This run uses the IHP SG13G2 PDK with a modified .lib file. The gates' delay, capacitance and power values were changed, so the results differ from those of the original IHP SG13G2. The other PDK files (.lef, .gds, wire RC) are unchanged.

--- config.mk ---
export PLATFORM = ihp-sg13g2
export DESIGN_NAME = keypad_scan_ctrl
export DESIGN_NICKNAME = d
export VERILOG_FILES = /design/src/rtl/keypad_scan_ctrl.sv
export SDC_FILE = /design/constraint.sdc
export NUM_CORES = 1
export LEC_CHECK = 0
export ABC_CLOCK_PERIOD_IN_PS = 2250
export BUFFER_PORTS_ARGS = -buffer_cell sg13g2_buf_2
export CORE_MARGIN = 18
export CORE_UTILIZATION = 55
export DETAILED_ROUTE_END_ITERATION = 8
export HOLD_SLACK_MARGIN = 0.15
export LIB_FILES = /design/modified/sg13g2_stdcell_typ_1p20V_25C.lib
export PLACE_DENSITY_LB_ADDON = 0.08
export SLEW_MARGIN = 20
export SYNTH_ARGS = -nofsm -noshare
export SYNTH_HDL_FRONTEND = slang
export SYNTH_SLANG_ARGS = --single-unit
--- constraint.sdc ---
create_clock -name clk_i -period 2.25 [get_ports clk_i]
set_input_delay 0.1125 -clock clk_i [delete_from_list [all_inputs] [get_ports clk_i]]
set_output_delay 0.1125 -clock clk_i [all_outputs]
set_load 0.005 [all_outputs]
--- src/rtl/keypad_scan_ctrl.sv ---
// 4x4 matrix keypad scanner: walks the rows, debounces one press and its release,
// and pushes a single keycode per press into the key FIFO write port.
module keypad_scan_ctrl #(
    parameter int DATA_WIDTH   = 8,
    parameter int SCAN_DIV     = 4,
    parameter int DEBOUNCE_CNT = 16
) (
    input  logic                  clk_i,
    input  logic                  rst_n_i,
    input  logic                  enable_i,
    input  logic [3:0]            col_i,
    output logic [3:0]            row_o,
    input  logic                  fifo_full_i,
    output logic                  fifo_wr_en_o,
    output logic [DATA_WIDTH-1:0] fifo_wr_data_o,
    output logic                  key_down_o,
    output logic                  overflow_o,
    input  logic                  clr_overflow_i
);
    localparam int DW_W = (SCAN_DIV > 1) ? $clog2(SCAN_DIV) : 1;
    localparam int DB_W = $clog2(DEBOUNCE_CNT + 1);
    localparam logic [DW_W-1:0] DWELL_LAST = DW_W'(SCAN_DIV - 1);
    localparam logic [DB_W-1:0] DB_LAST    = DB_W'(DEBOUNCE_CNT - 1);

    typedef enum logic [2:0] {
        IDLE,
        SCAN,
        DEBOUNCE,
        PUSH,
        WAIT_RELEASE
    } state_t;

    state_t          state;
    logic [3:0]      col_meta;
    logic [3:0]      col_s;
    logic [1:0]      row;
    logic [1:0]      col;
    logic [DW_W-1:0] dwell;
    logic [DB_W-1:0] db_cnt;
    logic [1:0]      first_low;
    logic            col_hit;
    logic            lat_low;

    function automatic logic [3:0] row_drive(input logic [1:0] r);
        return ~(4'b0001 << r);
    endfunction

    // Columns are asynchronous to clk_i; two flops before anything looks at them.
    always_ff @(posedge clk_i or negedge rst_n_i) begin
        if (!rst_n_i) begin
            col_meta <= 4'hF;
            col_s    <= 4'hF;
        end else begin
            // NOTE: non-blocking so col_s takes the old col_meta, giving a true two-stage chain.
            col_meta <= col_i;
            col_s    <= col_meta;
        end
    end

    always_comb begin
        // NOTE: default before the loop so every path assigns first_low and no latch is inferred.
        first_low = 2'd0;
        for (int i = 3; i >= 0; i--) begin
            if (!col_s[i]) first_low = 2'(i);
        end
    end

    assign col_hit = (col_s != 4'hF);
    assign lat_low = ~col_s[col];

    always_ff @(posedge clk_i or negedge rst_n_i) begin
        if (!rst_n_i) begin
            state          <= IDLE;
            row_o          <= 4'hF;
            row            <= 2'd0;
            col            <= 2'd0;
            dwell          <= '0;
            db_cnt         <= '0;
            fifo_wr_en_o   <= 1'b0;
            fifo_wr_data_o <= '0;
            key_down_o     <= 1'b0;
            overflow_o     <= 1'b0;
        end else begin
            fifo_wr_en_o <= 1'b0;
            if (clr_overflow_i) overflow_o <= 1'b0;

            if (!enable_i) begin
                state      <= IDLE;
                row_o      <= 4'hF;
                row        <= 2'd0;
                dwell      <= '0;
                db_cnt     <= '0;
                key_down_o <= 1'b0;
            end else begin
                case (state)
                    IDLE: begin
                        state <= SCAN;
                        row   <= 2'd0;
                        dwell <= '0;
                        row_o <= row_drive(2'd0);
                    end
                    SCAN: begin
                        if (dwell == DWELL_LAST) begin
                            dwell <= '0;
                            if (col_hit) begin
                                col    <= first_low;
                                db_cnt <= '0;
                                state  <= DEBOUNCE;
                            end else begin
                                row   <= row + 2'd1;
                                row_o <= row_drive(row + 2'd1);
                            end
                        end else begin
                            dwell <= dwell + 1'b1;
                        end
                    end
                    DEBOUNCE: begin
                        if (!lat_low) begin
                            state  <= SCAN;
                            dwell  <= '0;
                            db_cnt <= '0;
                        end else if (db_cnt == DB_LAST) begin
                            state      <= PUSH;
                            db_cnt     <= '0;
                            key_down_o <= 1'b1;
                        end else begin
                            db_cnt <= db_cnt + 1'b1;
                        end
                    end
                    PUSH: begin
                        // Set placed after the clear above so a same-cycle drop wins.
                        if (fifo_full_i) begin
                            overflow_o <= 1'b1;
                        end else begin
                            fifo_wr_en_o   <= 1'b1;
                            fifo_wr_data_o <= DATA_WIDTH'({row, col});
                        end
                        state  <= WAIT_RELEASE;
                        db_cnt <= '0;
                    end
                    WAIT_RELEASE: begin
                        if (lat_low) begin
                            db_cnt <= '0;
                        end else if (db_cnt == DB_LAST) begin
                            state      <= SCAN;
                            row        <= row + 2'd1;
                            row_o      <= row_drive(row + 2'd1);
                            dwell      <= '0;
                            db_cnt     <= '0;
                            key_down_o <= 1'b0;
                        end else begin
                            db_cnt <= db_cnt + 1'b1;
                        end
                    end
                    default: begin
                        state <= IDLE;
                        row_o <= 4'hF;
                    end
                endcase
            end
        end
    end
endmodule

--- ihp-sg13g2_excerpts/config.mk ---
# Excerpt of ihp-sg13g2/config.mk
# A value set with ?= is a default, which the design's own settings replace.
export DONT_USE_CELLS += \
sg13g2_lgcp_1 \
sg13g2_sighold \
sg13g2_slgcp_1 \
sg13g2_dfrbp_2
export IO_PLACER_V ?= Metal2
export IO_PLACER_H ?= Metal3
export MIN_ROUTING_LAYER    ?= Metal2
export MAX_ROUTING_LAYER    ?= Metal5
--- ihp-sg13g2_excerpts/tech.lef ---
# Excerpt of ihp-sg13g2/lef/sg13g2_tech.lef
LAYER Metal2
  TYPE ROUTING ;
  DIRECTION VERTICAL ;
  PITCH 0.48 ;
  WIDTH 0.20 ;
END Metal2
LAYER Metal3
  TYPE ROUTING ;
  DIRECTION HORIZONTAL ;
  PITCH 0.42 ;
  WIDTH 0.20 ;
END Metal3
LAYER Metal4
  TYPE ROUTING ;
  DIRECTION VERTICAL ;
  PITCH 0.48 ;
  WIDTH 0.20 ;
END Metal4
LAYER Metal5
  TYPE ROUTING ;
  DIRECTION HORIZONTAL ;
  PITCH 0.42 ;
  WIDTH 0.20 ;
END Metal5
# Excerpt of ihp-sg13g2/lef/sg13g2_stdcell.lef
SITE CoreSite
  CLASS CORE ;
  SIZE 0.48 BY 3.78 ;
END CoreSite
--- ihp-sg13g2_excerpts/setRC.tcl ---
# Excerpt of ihp-sg13g2/setRC.tcl
# Resistance in kohm and capacitance in pF, per um of wire. Final timing uses extracted values instead.
set_layer_rc -layer Metal2 -resistance 2.53519E-03 -capacitance 1.69121E-04
set_layer_rc -layer Metal3 -resistance 1.54329E-03 -capacitance 1.82832E-04
set_layer_rc -layer Metal4 -resistance 6.31424E-04 -capacitance 1.66454E-04
set_layer_rc -layer Metal5 -resistance 6.84051E-04 -capacitance 8.57431E-05
set_wire_rc -signal -resistance 2.07259E-03 -capacitance 1.73072E-04
set_wire_rc -clock -resistance 2.48603E-03 -capacitance 1.44812E-04
--- ihp-sg13g2_excerpts/modified/cells.lib ---
/* Modified .lib (not the original IHP SG13G2 values) */
/* Excerpt of the modified library that the flow read. It holds, for a selection of cell families,
   the type with the most total area after synthesis of run 1. It also covers part of the worst
   setup path after synthesis of run 1. Delay tables are given for some arcs of that path, cut to
   the rows and columns near its slews and loads. Where several tables fit an arc's edges, the
   slowest sets its delay; tables that set no delay on this path are left out. The other tables are
   samples, cut to their first index points. Everything else is left out. */
/* /design/modified/sg13g2_stdcell_typ_1p20V_25C.lib (modified) */
library (sg13g2_stdcell_typ_1p20V_25C) {
  delay_model : table_lookup;
  capacitive_load_unit (1,pf);
  leakage_power_unit : "1pW";
  time_unit : "1ns";
  voltage_unit : "1V";
  input_threshold_pct_fall : 50;
  input_threshold_pct_rise : 50;
  nom_voltage : 1.2;
  output_threshold_pct_fall : 50;
  output_threshold_pct_rise : 50;
  slew_lower_threshold_pct_fall : 20;
  slew_lower_threshold_pct_rise : 20;
  slew_upper_threshold_pct_fall : 80;
  slew_upper_threshold_pct_rise : 80;
  power_lut_template (POWER_7x7ds1) {
    variable_1 : input_transition_time;
    variable_2 : total_output_net_capacitance;
  }
  lu_table_template (TIMING_DELAY_7x7ds1) {
    variable_1 : input_net_transition;
    variable_2 : total_output_net_capacitance;
  }
  power_lut_template (passive_POWER_7x1ds1) {
    variable_1 : input_transition_time;
  }
  cell (sg13g2_a21oi_1) {
    area : 9.072;
    cell_leakage_power : 84.713;
    pin (Y) {
      direction : "output";
      function : "!((A1*A2)+B1)";
    }
    pin (A1) {
      direction : "input";
      capacitance : 0.00319476;
    }
    pin (A2) {
      direction : "input";
      capacitance : 0.00323246;
    }
    pin (B1) {
      direction : "input";
      capacitance : 0.00305099;
    }
  }
  cell (sg13g2_a22oi_1) {
    area : 10.8486;
    pin (Y) {
      direction : "output";
      function : "!((A1*A2)+(B1*B2))";
      timing () {
        related_pin : "A2";
        timing_sense : negative_unate;
        timing_type : combinational;
        when : "(A1 * B1)";
        cell_rise (TIMING_DELAY_7x7ds1) {
          index_1 ("0.0966, 0.174");
          index_2 ("0.001, 0.0234, 0.039");
          values ( \
            "0.106982, 0.264363, 0.369692", \
            "0.128988, 0.29754, 0.403651" \
          );
        }
      }
    }
    pin (A1) {
      direction : "input";
      capacitance : 0.00328983;
    }
    pin (A2) {
      direction : "input";
      capacitance : 0.00328143;
    }
    pin (B1) {
      direction : "input";
      capacitance : 0.00322014;
    }
    pin (B2) {
      direction : "input";
      capacitance : 0.00319631;
    }
  }
  cell (sg13g2_and3_1) {
    area : 12.7008;
    cell_leakage_power : 89.4638;
    pin (X) {
      direction : "output";
      function : "(A*B*C)";
      timing () {
        related_pin : "A";
        timing_sense : positive_unate;
        timing_type : combinational;
        cell_rise (TIMING_DELAY_7x7ds1) {
          index_1 ("0.0186, 0.0966");
          index_2 ("0.001, 0.0234");
          values ( \
            "0.0943954, 0.173783", \
            "0.127785, 0.207709" \
          );
        }
      }
    }
    pin (A) {
      direction : "input";
      capacitance : 0.00233286;
    }
    pin (B) {
      direction : "input";
      capacitance : 0.00231326;
    }
    pin (C) {
      direction : "input";
      capacitance : 0.00232068;
    }
  }
  cell (sg13g2_buf_1) {
    area : 7.2576;
    cell_leakage_power : 55.1585;
    pin (X) {
      direction : "output";
      function : "A";
      timing () {
        related_pin : "A";
        timing_sense : positive_unate;
        timing_type : combinational;
        cell_rise (TIMING_DELAY_7x7ds1) {
          index_1 ("0.0186, 0.0966");
          index_2 ("0.001, 0.0234, 0.039");
          values ( \
            "0.0745514, 0.172973, 0.238337", \
            "0.124461, 0.223842, 0.289312" \
          );
        }
      }
    }
    pin (A) {
      direction : "input";
      capacitance : 0.00187861;
    }
  }
  cell (sg13g2_dfrbpq_1) {
    area : 48.9888;
    cell_leakage_power : 204.206;
    pin (Q) {
      direction : "output";
      function : "IQ";
      timing () {
        related_pin : "CLK";
        timing_sense : non_unate;
        timing_type : rising_edge;
        cell_rise (TIMING_DELAY_7x7ds1) {
          index_1 ("0.0186, 0.0966");
          index_2 ("0.001, 0.0234, 0.039");
          values ( \
            "0.161001, 0.228203, 0.272818", \
            "0.199699, 0.267493, 0.312228" \
          );
        }
      }
    }
    pin (CLK) {
      direction : "input";
      capacitance : 0.0034344;
      internal_power () {
        rise_power (passive_POWER_7x1ds1) {
          index_1 ("0.0186, 0.0966");
          values ( \
            "0.0170121, 0.0164172" \
          );
        }
      }
    }
    pin (D) {
      direction : "input";
      capacitance : 0.00176033;
    }
    pin (RESET_B) {
      direction : "input";
      capacitance : 0.00630746;
    }
    ff (IQ,IQN) {
      clear : "RESET_B'";
      clocked_on : "CLK";
      next_state : "D";
    }
  }
  cell (sg13g2_inv_1) {
    area : 5.4432;
    cell_leakage_power : 24.5712;
    pin (Y) {
      direction : "output";
      function : "!(A)";
      timing () {
        related_pin : "A";
        timing_sense : negative_unate;
        timing_type : combinational;
        cell_rise (TIMING_DELAY_7x7ds1) {
          index_1 ("0.0186, 0.0966, 0.174");
          index_2 ("0.001, 0.0234, 0.039");
          values ( \
            "0.0275567, 0.113762, 0.171704", \
            "0.0533768, 0.170688, 0.230938", \
            "0.0662755, 0.21578, 0.283058" \
          );
        }
      }
    }
    pin (A) {
      direction : "input";
      capacitance : 0.0026954;
    }
  }
  cell (sg13g2_mux2_1) {
    area : 18.144;
    cell_leakage_power : 169.974;
    pin (X) {
      direction : "output";
      function : "(!S*A0)+(S*A1)";
      timing () {
        related_pin : "S";
        timing_sense : negative_unate;
        timing_type : combinational;
        when : "(A0 * !A1)";
        cell_rise (TIMING_DELAY_7x7ds1) {
          index_1 ("0.0966, 0.174");
          index_2 ("0.001, 0.0234");
          values ( \
            "0.26051, 0.381866", \
            "0.296753, 0.418063" \
          );
        }
      }
      internal_power () {
        related_pin : "S";
        rise_power (POWER_7x7ds1) {
          index_1 ("0.0186, 0.0966, 0.174");
          index_2 ("0.001, 0.0234, 0.039");
          values ( \
            "0.0124352, 0.0129566, 0.0129943", \
            "0.01231, 0.012805, 0.012885", \
            "0.0122673, 0.0126653, 0.0127497" \
          );
        }
      }
    }
    pin (A0) {
      direction : "input";
      capacitance : 0.00236347;
    }
    pin (A1) {
      direction : "input";
      capacitance : 0.00245192;
    }
    pin (S) {
      direction : "input";
      capacitance : 0.00429276;
    }
  }
  cell (sg13g2_mux4_1) {
    area : 38.1024;
    pin (X) {
      direction : "output";
      function : "(A0*(!S0*!S1))+(A1*(S0*!S1))+(A2*(!S0*S1))+(A3*(S0*S1))";
      timing () {
        related_pin : "S0";
        timing_sense : negative_unate;
        timing_type : combinational;
        when : "(A2 * !A3 * S1)";
        cell_fall (TIMING_DELAY_7x7ds1) {
          index_1 ("0.0186, 0.0966");
          index_2 ("0.001, 0.0234");
          values ( \
            "0.340961, 0.482613", \
            "0.410249, 0.551654" \
          );
        }
      }
    }
    pin (A0) {
      direction : "input";
      capacitance : 0.00236504;
    }
    pin (A1) {
      direction : "input";
      capacitance : 0.00234578;
    }
    pin (A2) {
      direction : "input";
      capacitance : 0.00236389;
    }
    pin (A3) {
      direction : "input";
      capacitance : 0.00241639;
    }
    pin (S0) {
      direction : "input";
      capacitance : 0.00701146;
    }
    pin (S1) {
      direction : "input";
      capacitance : 0.00426534;
    }
  }
  cell (sg13g2_nand2_1) {
    area : 7.2576;
    cell_leakage_power : 30.8733;
    pin (Y) {
      direction : "output";
      function : "!(A*B)";
    }
    pin (A) {
      direction : "input";
      capacitance : 0.0024819;
    }
    pin (B) {
      direction : "input";
      capacitance : 0.00256118;
    }
  }
  cell (sg13g2_nand2_2) {
    area : 10.8864;
    pin (Y) {
      direction : "output";
      function : "!(A*B)";
      timing () {
        related_pin : "B";
        timing_sense : negative_unate;
        timing_type : combinational;
        cell_fall (TIMING_DELAY_7x7ds1) {
          index_1 ("0.0966, 0.174, 0.3294, 0.6408");
          index_2 ("0.001, 0.0468");
          values ( \
            "0.0739886, 0.219497", \
            "0.0912369, 0.260197", \
            "0.112795, 0.327016", \
            "0.140802, 0.431479" \
          );
        }
      }
    }
    pin (A) {
      direction : "input";
      capacitance : 0.00480879;
    }
    pin (B) {
      direction : "input";
      capacitance : 0.00491329;
    }
  }
  cell (sg13g2_nand3b_1) {
    area : 12.7008;
    pin (Y) {
      direction : "output";
      function : "!(!A_N*B*C)";
      timing () {
        related_pin : "A_N";
        timing_sense : positive_unate;
        timing_type : combinational;
        cell_fall (TIMING_DELAY_7x7ds1) {
          index_1 ("0.0966, 0.174");
          index_2 ("0.001, 0.0234");
          values ( \
            "0.138945, 0.316872", \
            "0.164, 0.342023" \
          );
        }
      }
    }
    pin (A_N) {
      direction : "input";
      capacitance : 0.0019114;
    }
    pin (B) {
      direction : "input";
      capacitance : 0.00255686;
    }
    pin (C) {
      direction : "input";
      capacitance : 0.00257126;
    }
  }
  cell (sg13g2_nor2_1) {
    area : 7.2576;
    cell_leakage_power : 62.1926;
    pin (Y) {
      direction : "output";
      function : "!(A+B)";
      timing () {
        related_pin : "A";
        timing_sense : negative_unate;
        timing_type : combinational;
        cell_rise (TIMING_DELAY_7x7ds1) {
          index_1 ("0.0186, 0.0966");
          index_2 ("0.001, 0.0234");
          values ( \
            "0.0578881, 0.238625", \
            "0.0905426, 0.281575" \
          );
        }
      }
    }
    pin (A) {
      direction : "input";
      capacitance : 0.00255417;
    }
    pin (B) {
      direction : "input";
      capacitance : 0.00245201;
    }
  }
  cell (sg13g2_o21ai_1) {
    area : 9.072;
    cell_leakage_power : 73.4512;
    pin (Y) {
      direction : "output";
      function : "!((A1+A2)*B1)";
      timing () {
        related_pin : "A1";
        timing_sense : negative_unate;
        timing_type : combinational;
        cell_rise (TIMING_DELAY_7x7ds1) {
          index_1 ("0.0186, 0.0966");
          index_2 ("0.001, 0.0234");
          values ( \
            "0.0795414, 0.266116", \
            "0.113464, 0.304678" \
          );
        }
      }
      internal_power () {
        related_pin : "B1";
        rise_power (POWER_7x7ds1) {
          index_1 ("0.0186, 0.0966, 0.174");
          index_2 ("0.001, 0.0234");
          values ( \
            "0.00252016, 0.0032844", \
            "0.00229194, 0.00293317", \
            "0.00251259, 0.00271791" \
          );
        }
      }
    }
    pin (A1) {
      direction : "input";
      capacitance : 0.00310183;
    }
    pin (A2) {
      direction : "input";
      capacitance : 0.00307335;
    }
    pin (B1) {
      direction : "input";
      capacitance : 0.00295286;
    }
  }
  cell (sg13g2_or2_1) {
    area : 9.072;
    cell_leakage_power : 80.4265;
    pin (X) {
      direction : "output";
      function : "(A+B)";
      timing () {
        related_pin : "A";
        timing_sense : positive_unate;
        timing_type : combinational;
        cell_rise (TIMING_DELAY_7x7ds1) {
          index_1 ("0.0186, 0.0966, 0.174");
          index_2 ("0.001, 0.0234, 0.039");
          values ( \
            "0.100896, 0.21899, 0.296735", \
            "0.167419, 0.28645, 0.36429", \
            "0.21032, 0.330907, 0.408673" \
          );
        }
      }
    }
    pin (A) {
      direction : "input";
      capacitance : 0.00207375;
    }
    pin (B) {
      direction : "input";
      capacitance : 0.00192958;
    }
  }
  cell (sg13g2_tielo) {
    area : 7.2576;
    cell_leakage_power : 28.924;
    pin (L_LO) {
      direction : "output";
      function : "0";
    }
  }
  cell (sg13g2_xnor2_1) {
    area : 14.5152;
    cell_leakage_power : 124.651;
    pin (Y) {
      direction : "output";
      function : "!(A^B)";
      timing () {
        related_pin : "A";
        timing_sense : non_unate;
        timing_type : combinational;
        cell_rise (TIMING_DELAY_7x7ds1) {
          index_1 ("0.0186, 0.0966");
          index_2 ("0.001, 0.0234");
          values ( \
            "0.069083, 0.236747", \
            "0.104061, 0.2776" \
          );
        }
      }
    }
    pin (A) {
      direction : "input";
      capacitance : 0.0053407;
    }
    pin (B) {
      direction : "input";
      capacitance : 0.00483389;
    }
  }
}
Results with the modified .lib:
# Use of the excerpt's cells after synthesis of run 1
# cell count area_um2
set synth_cells_by_type {}
lappend synth_cells_by_type {dfrbpq_1 33 1616.6}
lappend synth_cells_by_type {mux2_1 8 145.2}
lappend synth_cells_by_type {o21ai_1 14 127.0}
lappend synth_cells_by_type {inv_1 19 103.4}
lappend synth_cells_by_type {a21oi_1 10 90.7}
lappend synth_cells_by_type {nand2_1 10 72.6}
lappend synth_cells_by_type {nor2_1 10 72.6}
lappend synth_cells_by_type {a22oi_1 6 65.1}
lappend synth_cells_by_type {nand3b_1 4 50.8}
lappend synth_cells_by_type {mux4_1 1 38.1}
lappend synth_cells_by_type {buf_1 5 36.3}
lappend synth_cells_by_type {or2_1 3 27.2}
lappend synth_cells_by_type {and3_1 2 25.4}
lappend synth_cells_by_type {xnor2_1 1 14.5}
lappend synth_cells_by_type {nand2_2 1 10.9}
lappend synth_cells_by_type {tielo 1 7.3}
lappend synth_cells_by_type {{types not in the excerpt (9)} 33 337.5}
lappend synth_cells_by_type {{all cells} 161 2841.1}

# Worst setup path after synthesis of run 1, arc by arc
# Ideal clock, no wire load.
dict set report synth_launch {
  path_kind {register to register}
  launch_clk_at_ns 0.0000
}
# cell arc edges input_transition_ns fanout output_load_pF cell_delay_ns t_out_ns
set synth_arcs {}
lappend synth_arcs {dfrbpq_1 CLK->Q rise->rise 0.0000 3 0.0136 0.1894 0.1894}
lappend synth_arcs {mux4_1 S0->X rise->fall 0.0674 8 0.0216 0.5145 0.7039}
lappend synth_arcs {nand3b_1 A_N->Y fall->fall 0.1669 3 0.0089 0.2242 0.9282}
lappend synth_arcs {a22oi_1 A2->Y fall->rise 0.1350 4 0.0129 0.2044 1.1326}
lappend synth_arcs {nand2_2 B->Y rise->fall 0.1777 4 0.0170 0.1512 1.2838}
lappend synth_arcs {mux2_1 S->X fall->rise 0.1014 1 0.0018 0.2668 1.5506}
dict set report synth_path_end {
  t_arrival_ns 1.5506
  required_ns 2.1212
  slack_ns 0.5706
}

Results with the modified .lib:
==> metrics.yaml, run 1 <==
htreeDepth: 3
p_switching_uw: 191.1
drc: 0
fin_tns_setup_ns: 0
critPathLaunchType: "input port"
ant_nets: 0
die_area_um2: 11640
core_area_um2: 4866
ys_seq_elements: 33
synth_top_area_share_pct: 56.90
yosysSeqAreaShare_pct: 56.90
cpMaxStageDelayCell: "dlygate4sd3_1"
overflow: 0
end_kind: "flop"
p_clk_share_pct: 27.3
peakVddDrop_mv: 4.717
max_clock_freq_mhz: 532.6
internal_power_uw: 1594
hold_viol_final: 0
ys_warn_count: 1
clk_latency_ns: 0.35
layout.nets: 213
drv_fanout: 0
dp_hpwl_mm: 3.269
synth_cell_types: 25
cts_buffers: 9
place_ws_ns: 0.5286
cp_slowest_stage_delay_ns: 0.52
antenna_cells: 0
grt_usage_pct: 6.015
grt_max_degree: 9
synth_most_common_cell: "dfrbpq_1"
clk_pin_slew_ns: 0.07
dp.cells: 185
cts_root_buf: "buf_4"
swShare_pct: 10.70
rsz0062_at_grt: "false"
die_w_um: 107.9
p_per_area_nw_per_um2: 523.2
post-route-period-util_pct: 83.45
hp-class: "reg -> reg"
fp.dieH_um: 107.9
initial_core_util_pct: 58.39
vias_per_cell: 5.880
cp_max_fo: 7
leakage_uw: 0.05601
layout-drive-gt1-share_pct: 18.66
wirelength_mm: 4.539
grt_pass1_wl_mm: 7.344
rows: 18
netlist_instances: 161
ctsHoldBuffers: 8
dr.pass1.iters: 4
area_growth_pct: 20.05
finalSetupViolations: 0
setup_ws_ns: 0.3725
relSlewSlack_pct: 84.84
clock-sinks: 33
required_ns: 2.46
power_frac_comb_pct: 3.7
drt_iter0_drc: 90
tightest_slew_ns: 0.3800
synthFlopType: "dfrbpq_1"
yosysTopAreaCell: "dfrbpq_1"
num_vias: 1229
syn_avg_cell_area_um2: 17.65
wire_per_inst_um: 21.72
taps: 0
path_cells: "dlygate4sd3_1 > buf_2 > nand2b_1 > nor3_1 > a22oi_1 > nand2_2 > mux2_1"
path_delay_family: "buffers and inverters"
finalNonFillerCells: 209
status: "finished clean"
tritoncts: "built"
post-cts-setup-buffers: 0
clockBufferDepth: 2
seqPwrFrac_pct: 69.0
grt_pass1_vias: 1244
cp_num_buf_inv: 2
cp.arrival_ns: 2.09
grt_antenna_before_repair: 0
ctsResizeCount: 0
slew_viol_final: 0
maxCapViolCount: 0
fin_skew_ns: 0.01079
io_buffers: 19
synthTopCellsByCount: "33 x dfrbpq_1, 19 x inv_1, 14 x o21ai_1"
syn_area_um2: 2841
synth_area_leaders: "dfrbpq_1 57%, mux2_1 5.1%, o21ai_1 4.5%, inv_1 3.6%, a21oi_1 3.2%"
io_pins: 24
critical_path_class: "in -> reg"
place.gp.congestion: 0.5004
period_minus_slack_ns: 1.878
-- cells in the final DEF (no fill, tap or decap), types with 2 or more instances in the layout --
cell type	count
dfrbpq_1	33
inv_1	19
buf_2	19
buf_4	16
o21ai_1	14
nor2_1	10
nand2_1	10
a21oi_1	10
mux2_1	8
dlygate4sd3_1	8
buf_1	8
nand2b_1	7
nor2b_1	7
a22oi_1	6
nor3_1	5
nand3_1	5
nand3b_1	4
tielo	4
or2_1	3
a21o_1	3
nor4_1	2
and3_1	2
mux2_2	2
-- per-layer routing --
metal	routed length, um	vias to the layer above	share of wire (%)	track usage [%]
Metal2	2431	549	54	15.63
Metal3	1972	26	43	9.208
Metal1	-	654	-	-
Metal4	135	0	3.0	0
Metal5	0	-	0	0
-- registers in the layout, summed over array words and instances (netlist names) --
name and flops:
row_o 4, state 3, dwell 2, key_down_o 1, overflow_o 1, fifo_wr_en_o 1, row 2, col_s 4
fifo_wr_data_o 4, col 2, col_meta 4, db_cnt 5
-- power groups by stage --
stage / logic, uW / registers (uW) / clock network (uW)
final: 65.4 / 1230 / 487
after global routing: 72.2 / 1230 / 525
after CTS: 65.1 / 1230 / 499
after floorplan: 31.3 / 1250 / 0
after global placement: 54.9 / 1250 / 0
after detailed placement: 55.9 / 1250 / 0
-- cells by family after synthesis --
| family | count (synthesis) | share of synthesized area (%) |
|---|---|---|
| AOI/OAI and AO/OA | 33 | 11.30 |
| xor gates and xnor gates | 1 | 0.5109 |
| buffers and inverters | 25 | 5.237 |
| DFF | 33 | 56.90 |
| muxes | 11 | 7.855 |
| other | 1 | 0.2554 |
| and+or+nand+nor | 57 | 17.95 |
-- worst reg2reg max path: stages (launching register included) --
cell and delay (ns):
dfrbpq_1 0.23, mux4_1 0.45, nand3b_1 0.22, a22oi_1 0.26
nand2_2 0.18, mux2_1 0.28
-- metrics by stage --
| stage | instance area, um2 | total power, uW | util (%) | hold WS, ns |
|---|---|---|---|---|
| 4_1_cts | 3411 | 1796 | 70.10 | 0.1969 |
| 5_1_grt | 3411 | 1828 | 70.10 | 0.2016 |
| 2_1_floorplan | 2863 | 1284 | - | 0.1721 |
| 3_3_place_gp | 3048 | 1308 | 62.64 | 0.1918 |
| 6_report | 3411 | 1785 | 70.10 | 0.1989 |
| 3_5_place_dp | 3048 | 1310 | 62.64 | 0.1914 |
-- path summary, 6_finish.rpt --
| check | cells after the start | endpoint | start | slack (ns) |
|---|---|---|---|---|
| worst min-delay path | 0 | col_s[2] | col_meta[2] | 0.20 |
| max in group asynchronous | 4 | fifo_wr_data_o[3] | rst_n_i | 0.86 |
| worst min register to register | 0 | col_s[2] | col_meta[2] | 0.20 |
| worst max register to register | 5 | row_o[1] | col[1] | 0.49 |
| min in group asynchronous | 2 | dwell[0] | rst_n_i | 0.65 |
| worst max-delay path | 7 | row_o[1] | enable_i | 0.37 |
-- final cells by class --
class,count,area [um2]
Inverter,19,103.4
Timing Repair Buffer,35,361.1
Multi-Input combinational cell,102,1069
Tie cell,4,29.03
Clock buffer,16,232.2
Fill cell,230,1455
Sequential cell,33,1617
(Power assumes the default switching activity.)
==> inputs of run 2 (changes only) <==
Settings changed: ABC_CLOCK_PERIOD_IN_PS 2250 to 1700, CORE_UTILIZATION 55 to 51.
Clock period 2.25 ns to 1.7 ns, I/O delays scaled along.
Results with the modified .lib:
==> run 2 against run 1 <==
Clock skew shrank 0.0042 ns. First-iteration DRC count up 29%. Worst setup slack worse by 0.29 ns. Utilization down 4.5 points. Cell area is 2.8% higher. Power is 33% higher. Critical endpoint is now row_o[0].
==> metrics.yaml, run 2 (synthesized netlist as in run 1, its figures left out) <==
relSlewSlack_pct: 86.39  # was 84.84%
hold_viol_final: 0  # unchanged
htreeDepth: 3  # unchanged
clk_pin_slew_ns: 0.07  # about the same
setup_ws_ns: 0.08303  # was 0.3725 ns
grt_usage_pct: 5.931  # was 6.015%
initial_core_util_pct: 53.17  # was 58.39%
die_w_um: 110.6  # was 107.9 um
top_layer_used: "Metal4"  # unchanged
post-route-period-util_pct: 95.12
dp_hpwl_mm: 3.498  # was 3.269 mm
overflow: 0  # unchanged
dr_wl_metal4_um: 80  # was 135 um
path_cells: "mux4_1 > nand3b_1 > a22oi_1 > nand2_2 > mux2_1"  # was dlygate4sd3_1 > buf_2 > nand2b_1 > nor3_1 > a22oi_1 > nand2_2 > mux2_1
end_kind: "flop"  # unchanged
fp.dieH_um: 110.6  # was 107.9 um
grt_max_degree: 9  # unchanged
max_flop_register: "db_cnt"  # unchanged
route.metal3.wl_mm: 1.996  # was 1.972 mm
layout-drive-gt1-share_pct: 19.09  # was 18.66%
taps: 0  # unchanged
drv_fanout: 0  # unchanged
clk_latency_ns: 0.35  # about the same
vias_per_cell: 5.655  # was 5.880
critPathLaunchType: "flop"  # was input port
peakVddDrop_mv: 4.612  # was 4.717 mV
power_frac_comb_pct: 3.8  # was 3.7%
p_clk_share_pct: 27.3  # about the same
layout.nets: 224  # was 213
p_per_area_nw_per_um2: 676.5  # was 523.2 nW/um2
internal_power_uw: 2113  # was 1594 uW
grt_pass1_wl_mm: 7.826  # was 7.344 mm
io_buffers: 19  # unchanged
wl_metal2_mm: 2.686  # was 2.431 mm
drc: 0  # unchanged
cp_slowest_stage_delay_ns: 0.41  # was 0.52 ns
finalSetupViolations: 0  # unchanged
wirelength_mm: 4.763  # was 4.539 mm
rsz0062_at_grt: "true"  # was false
tightest_slew_ns: 0.3413  # was 0.3800 ns
period_minus_slack_ns: 1.617
clockBufferDepth: 2  # unchanged
cpMaxStageDelayCell: "mux4_1"  # was dlygate4sd3_1
drt_iter0_drc: 116  # was 90
seqPwrFrac_pct: 68.8  # was 69.0%
dr.pass1.iters: 4  # unchanged
grt_antenna_before_repair: 0  # unchanged
cp_max_fo: 4  # was 7
hp-class: "in -> reg"  # was reg -> reg
p_switching_uw: 258.8  # was 191.1 uW
grt_pass1_vias: 1268  # was 1244
rows: 19  # was 18
final_cell_mix: "31 x dfrbpq_1, 20 x buf_2, 19 x inv_1"  # was 33 x dfrbpq_1, 19 x inv_1, 19 x buf_2
num_vias: 1244  # was 1229
core_area_um2: 5343  # was 4866 um2
antenna_cells: 0  # unchanged
cp_num_buf_inv: 0  # was 2
die_area_um2: 12240  # was 11640 um2
place_ws_ns: 0.07533  # was 0.5286 ns
final_common_cell: "dfrbpq_1"  # unchanged
critical_path_class: "reg -> reg"  # was in -> reg
ant_nets: 0  # unchanged
fin_skew_ns: 0.006542  # was 0.01079 ns
cp.arrival_ns: 1.84  # was 2.09 ns
max_clock_freq_mhz: 618.4
path_delay_family: "multiplexers"  # was buffers and inverters
finalNonFillerCells: 220  # was 209
required_ns: 1.92  # was 2.46 ns
place.gp.congestion: 0.5347  # was 0.5004
cts_buffers: 9  # unchanged
dp.cells: 194  # was 185
area_growth_pct: 23.37  # was 20.05%
status: "finished clean"  # unchanged
maxCapViolCount: 0  # unchanged
clock-sinks: 33  # unchanged
wire_per_inst_um: 21.65  # was 21.72 um
swShare_pct: 10.91  # was 10.70%
largest_reg_flops: 5  # unchanged
tritoncts: "built"  # unchanged
slew_viol_final: 0  # unchanged
io_pins: 24  # unchanged
leakage_uw: 0.06752  # was 0.05601 uW
cts_root_buf: "buf_4"  # unchanged
[run 2: cell types whose count changed in the layout (fill, tap and decap cells not counted)]
cell           change
buf_2              +1
dfrbpq_2           +2
dlygate4sd3_1      +1
dfrbpq_1           -2
buf_1              +9
[run 2: worst paths after layout]
path / start / endpoint / slack [ns] / cells past startpoint
hold reg to reg: col_meta[2] / col_s[2] / 0.21 / 0
hold / removal: enable_i / dwell[0] / 0.19 / 4
max in group asynchronous: rst_n_i / fifo_wr_en_o / 0.63 / 3
setup reg to reg: col[1] / row_o[0] / 0.08 / 5
setup / recovery: col[1] / row_o[0] / 0.08 / 5
min in group asynchronous: rst_n_i / state[1] / 0.60 / 2
[run 2: area by class of cell]
type / count / area, um2
Fill cell: 272 / 1838
Sequential cell: 33 / 1620
Multi-Input combinational cell: 102 / 1069
Timing Repair Buffer: 46 / 451.8
Inverter: 19 / 103.4
Tie cell: 4 / 29.03
Clock buffer: 16 / 232.2
[run 2: power by group through the flow]
stage	Sequential, uW	Clock, uW	Combinational (uW)
3_5_place_dp	1660	0	75.9
4_1_cts	1630	658	90.1
3_3_place_gp	1660	0	73.7
5_1_grt	1630	695	99.1
6_report	1630	649	91.1
2_1_floorplan	1660	0	41.4
[run 2: metal layers]
layer / track usage [%] / up-vias
Metal5: 0 / -
Metal4: 0 / 0
Metal3: 8.480 / 21
Metal2: 16.28 / 544
Metal1: - / 679
[run 2: stage by stage]
| step | TNS [ns] | hold slack, ns | utilization, % | cell area [um2] | total power [uW] |
|---|---|---|---|---|---|
| 4_1_cts | 0 | 0.1796 | 65.40 | 3495 | 2379 |
| 2_1_floorplan | 0 | 0.1446 | - | 2863 | 1699 |
| 3_5_place_dp | 0 | 0.1911 | 58.30 | 3115 | 1736 |
| 3_3_place_gp | 0 | 0.1910 | 58.30 | 3115 | 1733 |
| 5_1_grt | -0.05982 | 0.2111 | 65.60 | 3505 | 2425 |
| 6_report | 0 | 0.1939 | 65.60 | 3505 | 2372 |
[run 2: repair_timing]
item                                    in CTS  in global routing
hold endpoints to repair                    12                  0
endpoints found under the setup margin       0                  9
hold buffers                                 9                  0
setup buffers                                0                  1
gates resized for setup                      0                  2
[run 2: worst min-delay path, stage by stage]
cell,delay [ns]
buf_2,0.14
o21ai_1,0.07
nor3_1,0.08
a21o_1,0.14
==> inputs of run 3 (changes only) <==
Settings changed: CORE_UTILIZATION 51 to 30.
Results with the modified .lib:
==> run 3 against run 2 <==
Routed wire length up 2.7%. Clock power is essentially flat. Worst hold slack got worse by 0.031 ns. Register-to-register slack barely moved. Non-clock buffer count up 2. First-iteration DRC count fell by 32%. Sequential share of layout area is 0.17 points lower. Via count down 0.88%. Utilization fell by 27 points. Clock-buffer cell count did not move. Critical endpoint is now db_cnt[0]. Clock skew grew 0.0050 ns. Power barely moved.
==> metrics.yaml, run 3 (synthesized netlist as in run 1, its figures left out) <==
grt_pass1_vias: 1291  # was 1268
metal3_usage_pct: 6.415  # was 8.480%
clock-sinks: 33  # unchanged
leakage_uw: 0.1847  # was 0.06752 uW
end_kind: "flop"  # unchanged
peakVddDrop_mv: 3.457  # was 4.612 mV
metal2_usage_pct: 10.61  # was 16.28%
drt_iter0_drc: 79  # was 116
power_frac_comb_pct: 3.8  # about the same
cp_num_buf_inv: 1  # was 0
critPathLaunchType: "flop"  # unchanged
p_clk_share_pct: 27.4  # was 27.3%
hold_end: "dwell[0]"  # unchanged
p_total_uw: 2371  # was 2372 uW
taps: 0  # unchanged
ant_nets: 0  # unchanged
grt_antenna_before_repair: 0  # unchanged
cts_buffers: 9  # unchanged
cp.arrival_ns: 1.84  # about the same
layout.nets: 226  # was 224
io_buffers: 19  # unchanged
swShare_pct: 10.88  # was 10.91%
place.gp.congestion: 0.4854  # was 0.5347
die_w_um: 133.3  # was 110.6 um
r2r_slack_ns: 0.09  # was 0.08 ns
register_area_um2: 1620  # unchanged
grt_pass1_wl_mm: 7.761  # was 7.826 mm
fin_skew_ns: 0.01153  # was 0.006542 ns
r2r_start: "col[1]"  # unchanged
grt_util_metal4_pct: 0  # unchanged
largest_reg_flops: 5  # unchanged
cp_slowest_stage_delay_ns: 0.41  # about the same
layout-drive-gt1-share_pct: 19.37  # was 19.09%
slew_viol_final: 0  # unchanged
max_clock_freq_mhz: 622.9  # was 618.4 MHz
tritoncts: "built"  # unchanged
final_cell_mix: "31 x dfrbpq_1, 20 x buf_2, 19 x inv_1, 19 x buf_1, 17 x buf_4"  # was 31 x dfrbpq_1, 20 x buf_2, 19 x inv_1
required_ns: 1.94  # was 1.92 ns
grt_max_degree: 9  # unchanged
wire_per_inst_um: 22.03  # was 21.65 um
drv_fanout: 0  # unchanged
rr_worst_depth: 4  # was 5
overflow: 0  # unchanged
critical_path_class: "reg -> reg"  # unchanged
clk_latency_ns: 0.36  # was 0.35 ns
worstHoldPathCells: 4  # unchanged
initial_core_util_pct: 31.01  # was 53.17%
clockBufferDepth: 2  # unchanged
cpMaxStageDelayCell: "mux2_2"  # was mux4_1
grt_usage_pct: 4.128  # was 5.931%
final_common_cell: "dfrbpq_1"  # unchanged
rsz0062_at_grt: "true"  # unchanged
rows: 25  # was 19
num_vias: 1233  # was 1244
internal_power_uw: 2113  # about the same
hold_viol_final: 0  # unchanged
period_minus_slack_ns: 1.605  # was 1.617 ns
cts_root_buf: "buf_4"  # unchanged
antenna_cells: 0  # unchanged
vias_per_cell: 5.554  # was 5.655
fp.dieH_um: 133.3  # was 110.6 um
p_switching_uw: 257.9  # was 258.8 uW
dp_hpwl_mm: 3.682  # was 3.498 mm
p_per_area_nw_per_um2: 674.0  # was 676.5 nW/um2
cp_max_fo: 7  # was 4
path_cells: "mux4_1 > buf_4 > mux2_2 > mux2_1"  # was mux4_1 > nand3b_1 > a22oi_1 > nand2_2 > mux2_1
seqPwrFrac_pct: 68.8  # about the same
core_area_um2: 9163  # was 5343 um2
max_flop_register: "db_cnt"  # unchanged
dpl_cell_area_um2: 3130  # was 3115 um2
worstHoldStart: "enable_i"  # unchanged
hp-class: "in -> reg"  # unchanged
maxCapViolCount: 0  # unchanged
path_delay_family: "multiplexers"  # unchanged
tightest_slew_ns: 0.4318  # was 0.3413 ns
wirelength_mm: 4.890  # was 4.763 mm
relSlewSlack_pct: 82.78  # was 86.39%
io_pins: 24  # unchanged
finalSetupViolations: 0  # unchanged
die_area_um2: 17770  # was 12240 um2
htreeDepth: 3  # unchanged
multiInputGateArea_um2: 1069  # unchanged
status: "finished clean"  # unchanged
global_route.peak_usage_layer: "Metal2"  # unchanged
post-route-period-util_pct: 94.44  # was 95.12%
clk_pin_slew_ns: 0.07  # about the same
reg2reg_to: "db_cnt[0]"  # was row_o[0]
drc: 0  # unchanged
dr.pass1.iters: 4  # unchanged
final_cell_area_um2: 3518  # was 3505 um2
fill_cells: 587  # was 272
area_growth_pct: 23.82  # was 23.37%
run 3: worst max-delay path by stage:
| stage | startpoint | to | cells past startpoint | slack (ns) |
|---|---|---|---|---|
| after floorplan | col[1] | row_o[0] | 5 | 0.02 |
| after global placement | col[1] | db_cnt[0] | 4 | 0.1 |
| after detailed placement | col[1] | db_cnt[0] | 4 | 0.09 |
| after CTS | col[1] | db_cnt[0] | 4 | 0.05 |
| after global routing | col[1] | row_o[1] | 5 | -0.02 |
| final | col[1] | db_cnt[0] | 4 | 0.09 |
run 3: power by group through the flow:
stage	Sequential [uW]	Combinational [uW]	Clock [uW]
after floorplan	1660	41.4	0
after CTS	1630	89.0	665
after global placement	1660	76.6	0
after detailed placement	1660	76.7	0
after global routing	1630	100	700
final	1630	90.9	649
run 3: layout make-up:
cell class              count  share of cell area [%]
clock buffers              16                   6.601
inverters                  19                   2.940
multi-input cells         102                   30.38
flip-flops and latches     33                   46.05
tie cells                   4                  0.8252
repair buffers             48                   13.20
run 3: repair_timing:
action,4_1_cts,5_1_grt
hold endpoints to repair,13,1
hold buffers,8,1
endpoints found under the setup margin,0,9
setup buffers,0,2
gates resized for setup,0,4
run 3: layer usage:
metal   share of wire, %  vias up  wire, um
Metal2                55      539      2675
Metal1                 -      682         -
Metal5                 0        -         0
Metal3                45       12      2184
Metal4              0.59        0        29
run 3: worst reg2reg max path, stage by stage (launching register included):
cell      delay, ns
dfrbpq_2       0.21
mux4_1         0.38
buf_4          0.21
mux2_2         0.41
mux2_1         0.27
run 3: metrics by stage:
stage	setup WS [ns]	utilization, %	setup TNS, ns	instances	hold WS, ns
2_1_floorplan	0.02064	-	0	164	0.1446
5_1_grt	-0.01644	38.40	-0.01844	222	0.1701
3_3_place_gp	0.09833	34.16	0	196	0.1912
6_report	0.09456	38.40	0	222	0.1631
3_5_place_dp	0.08580	34.16	0	196	0.1911
4_1_cts	0.04855	38.12	0	220	0.1505
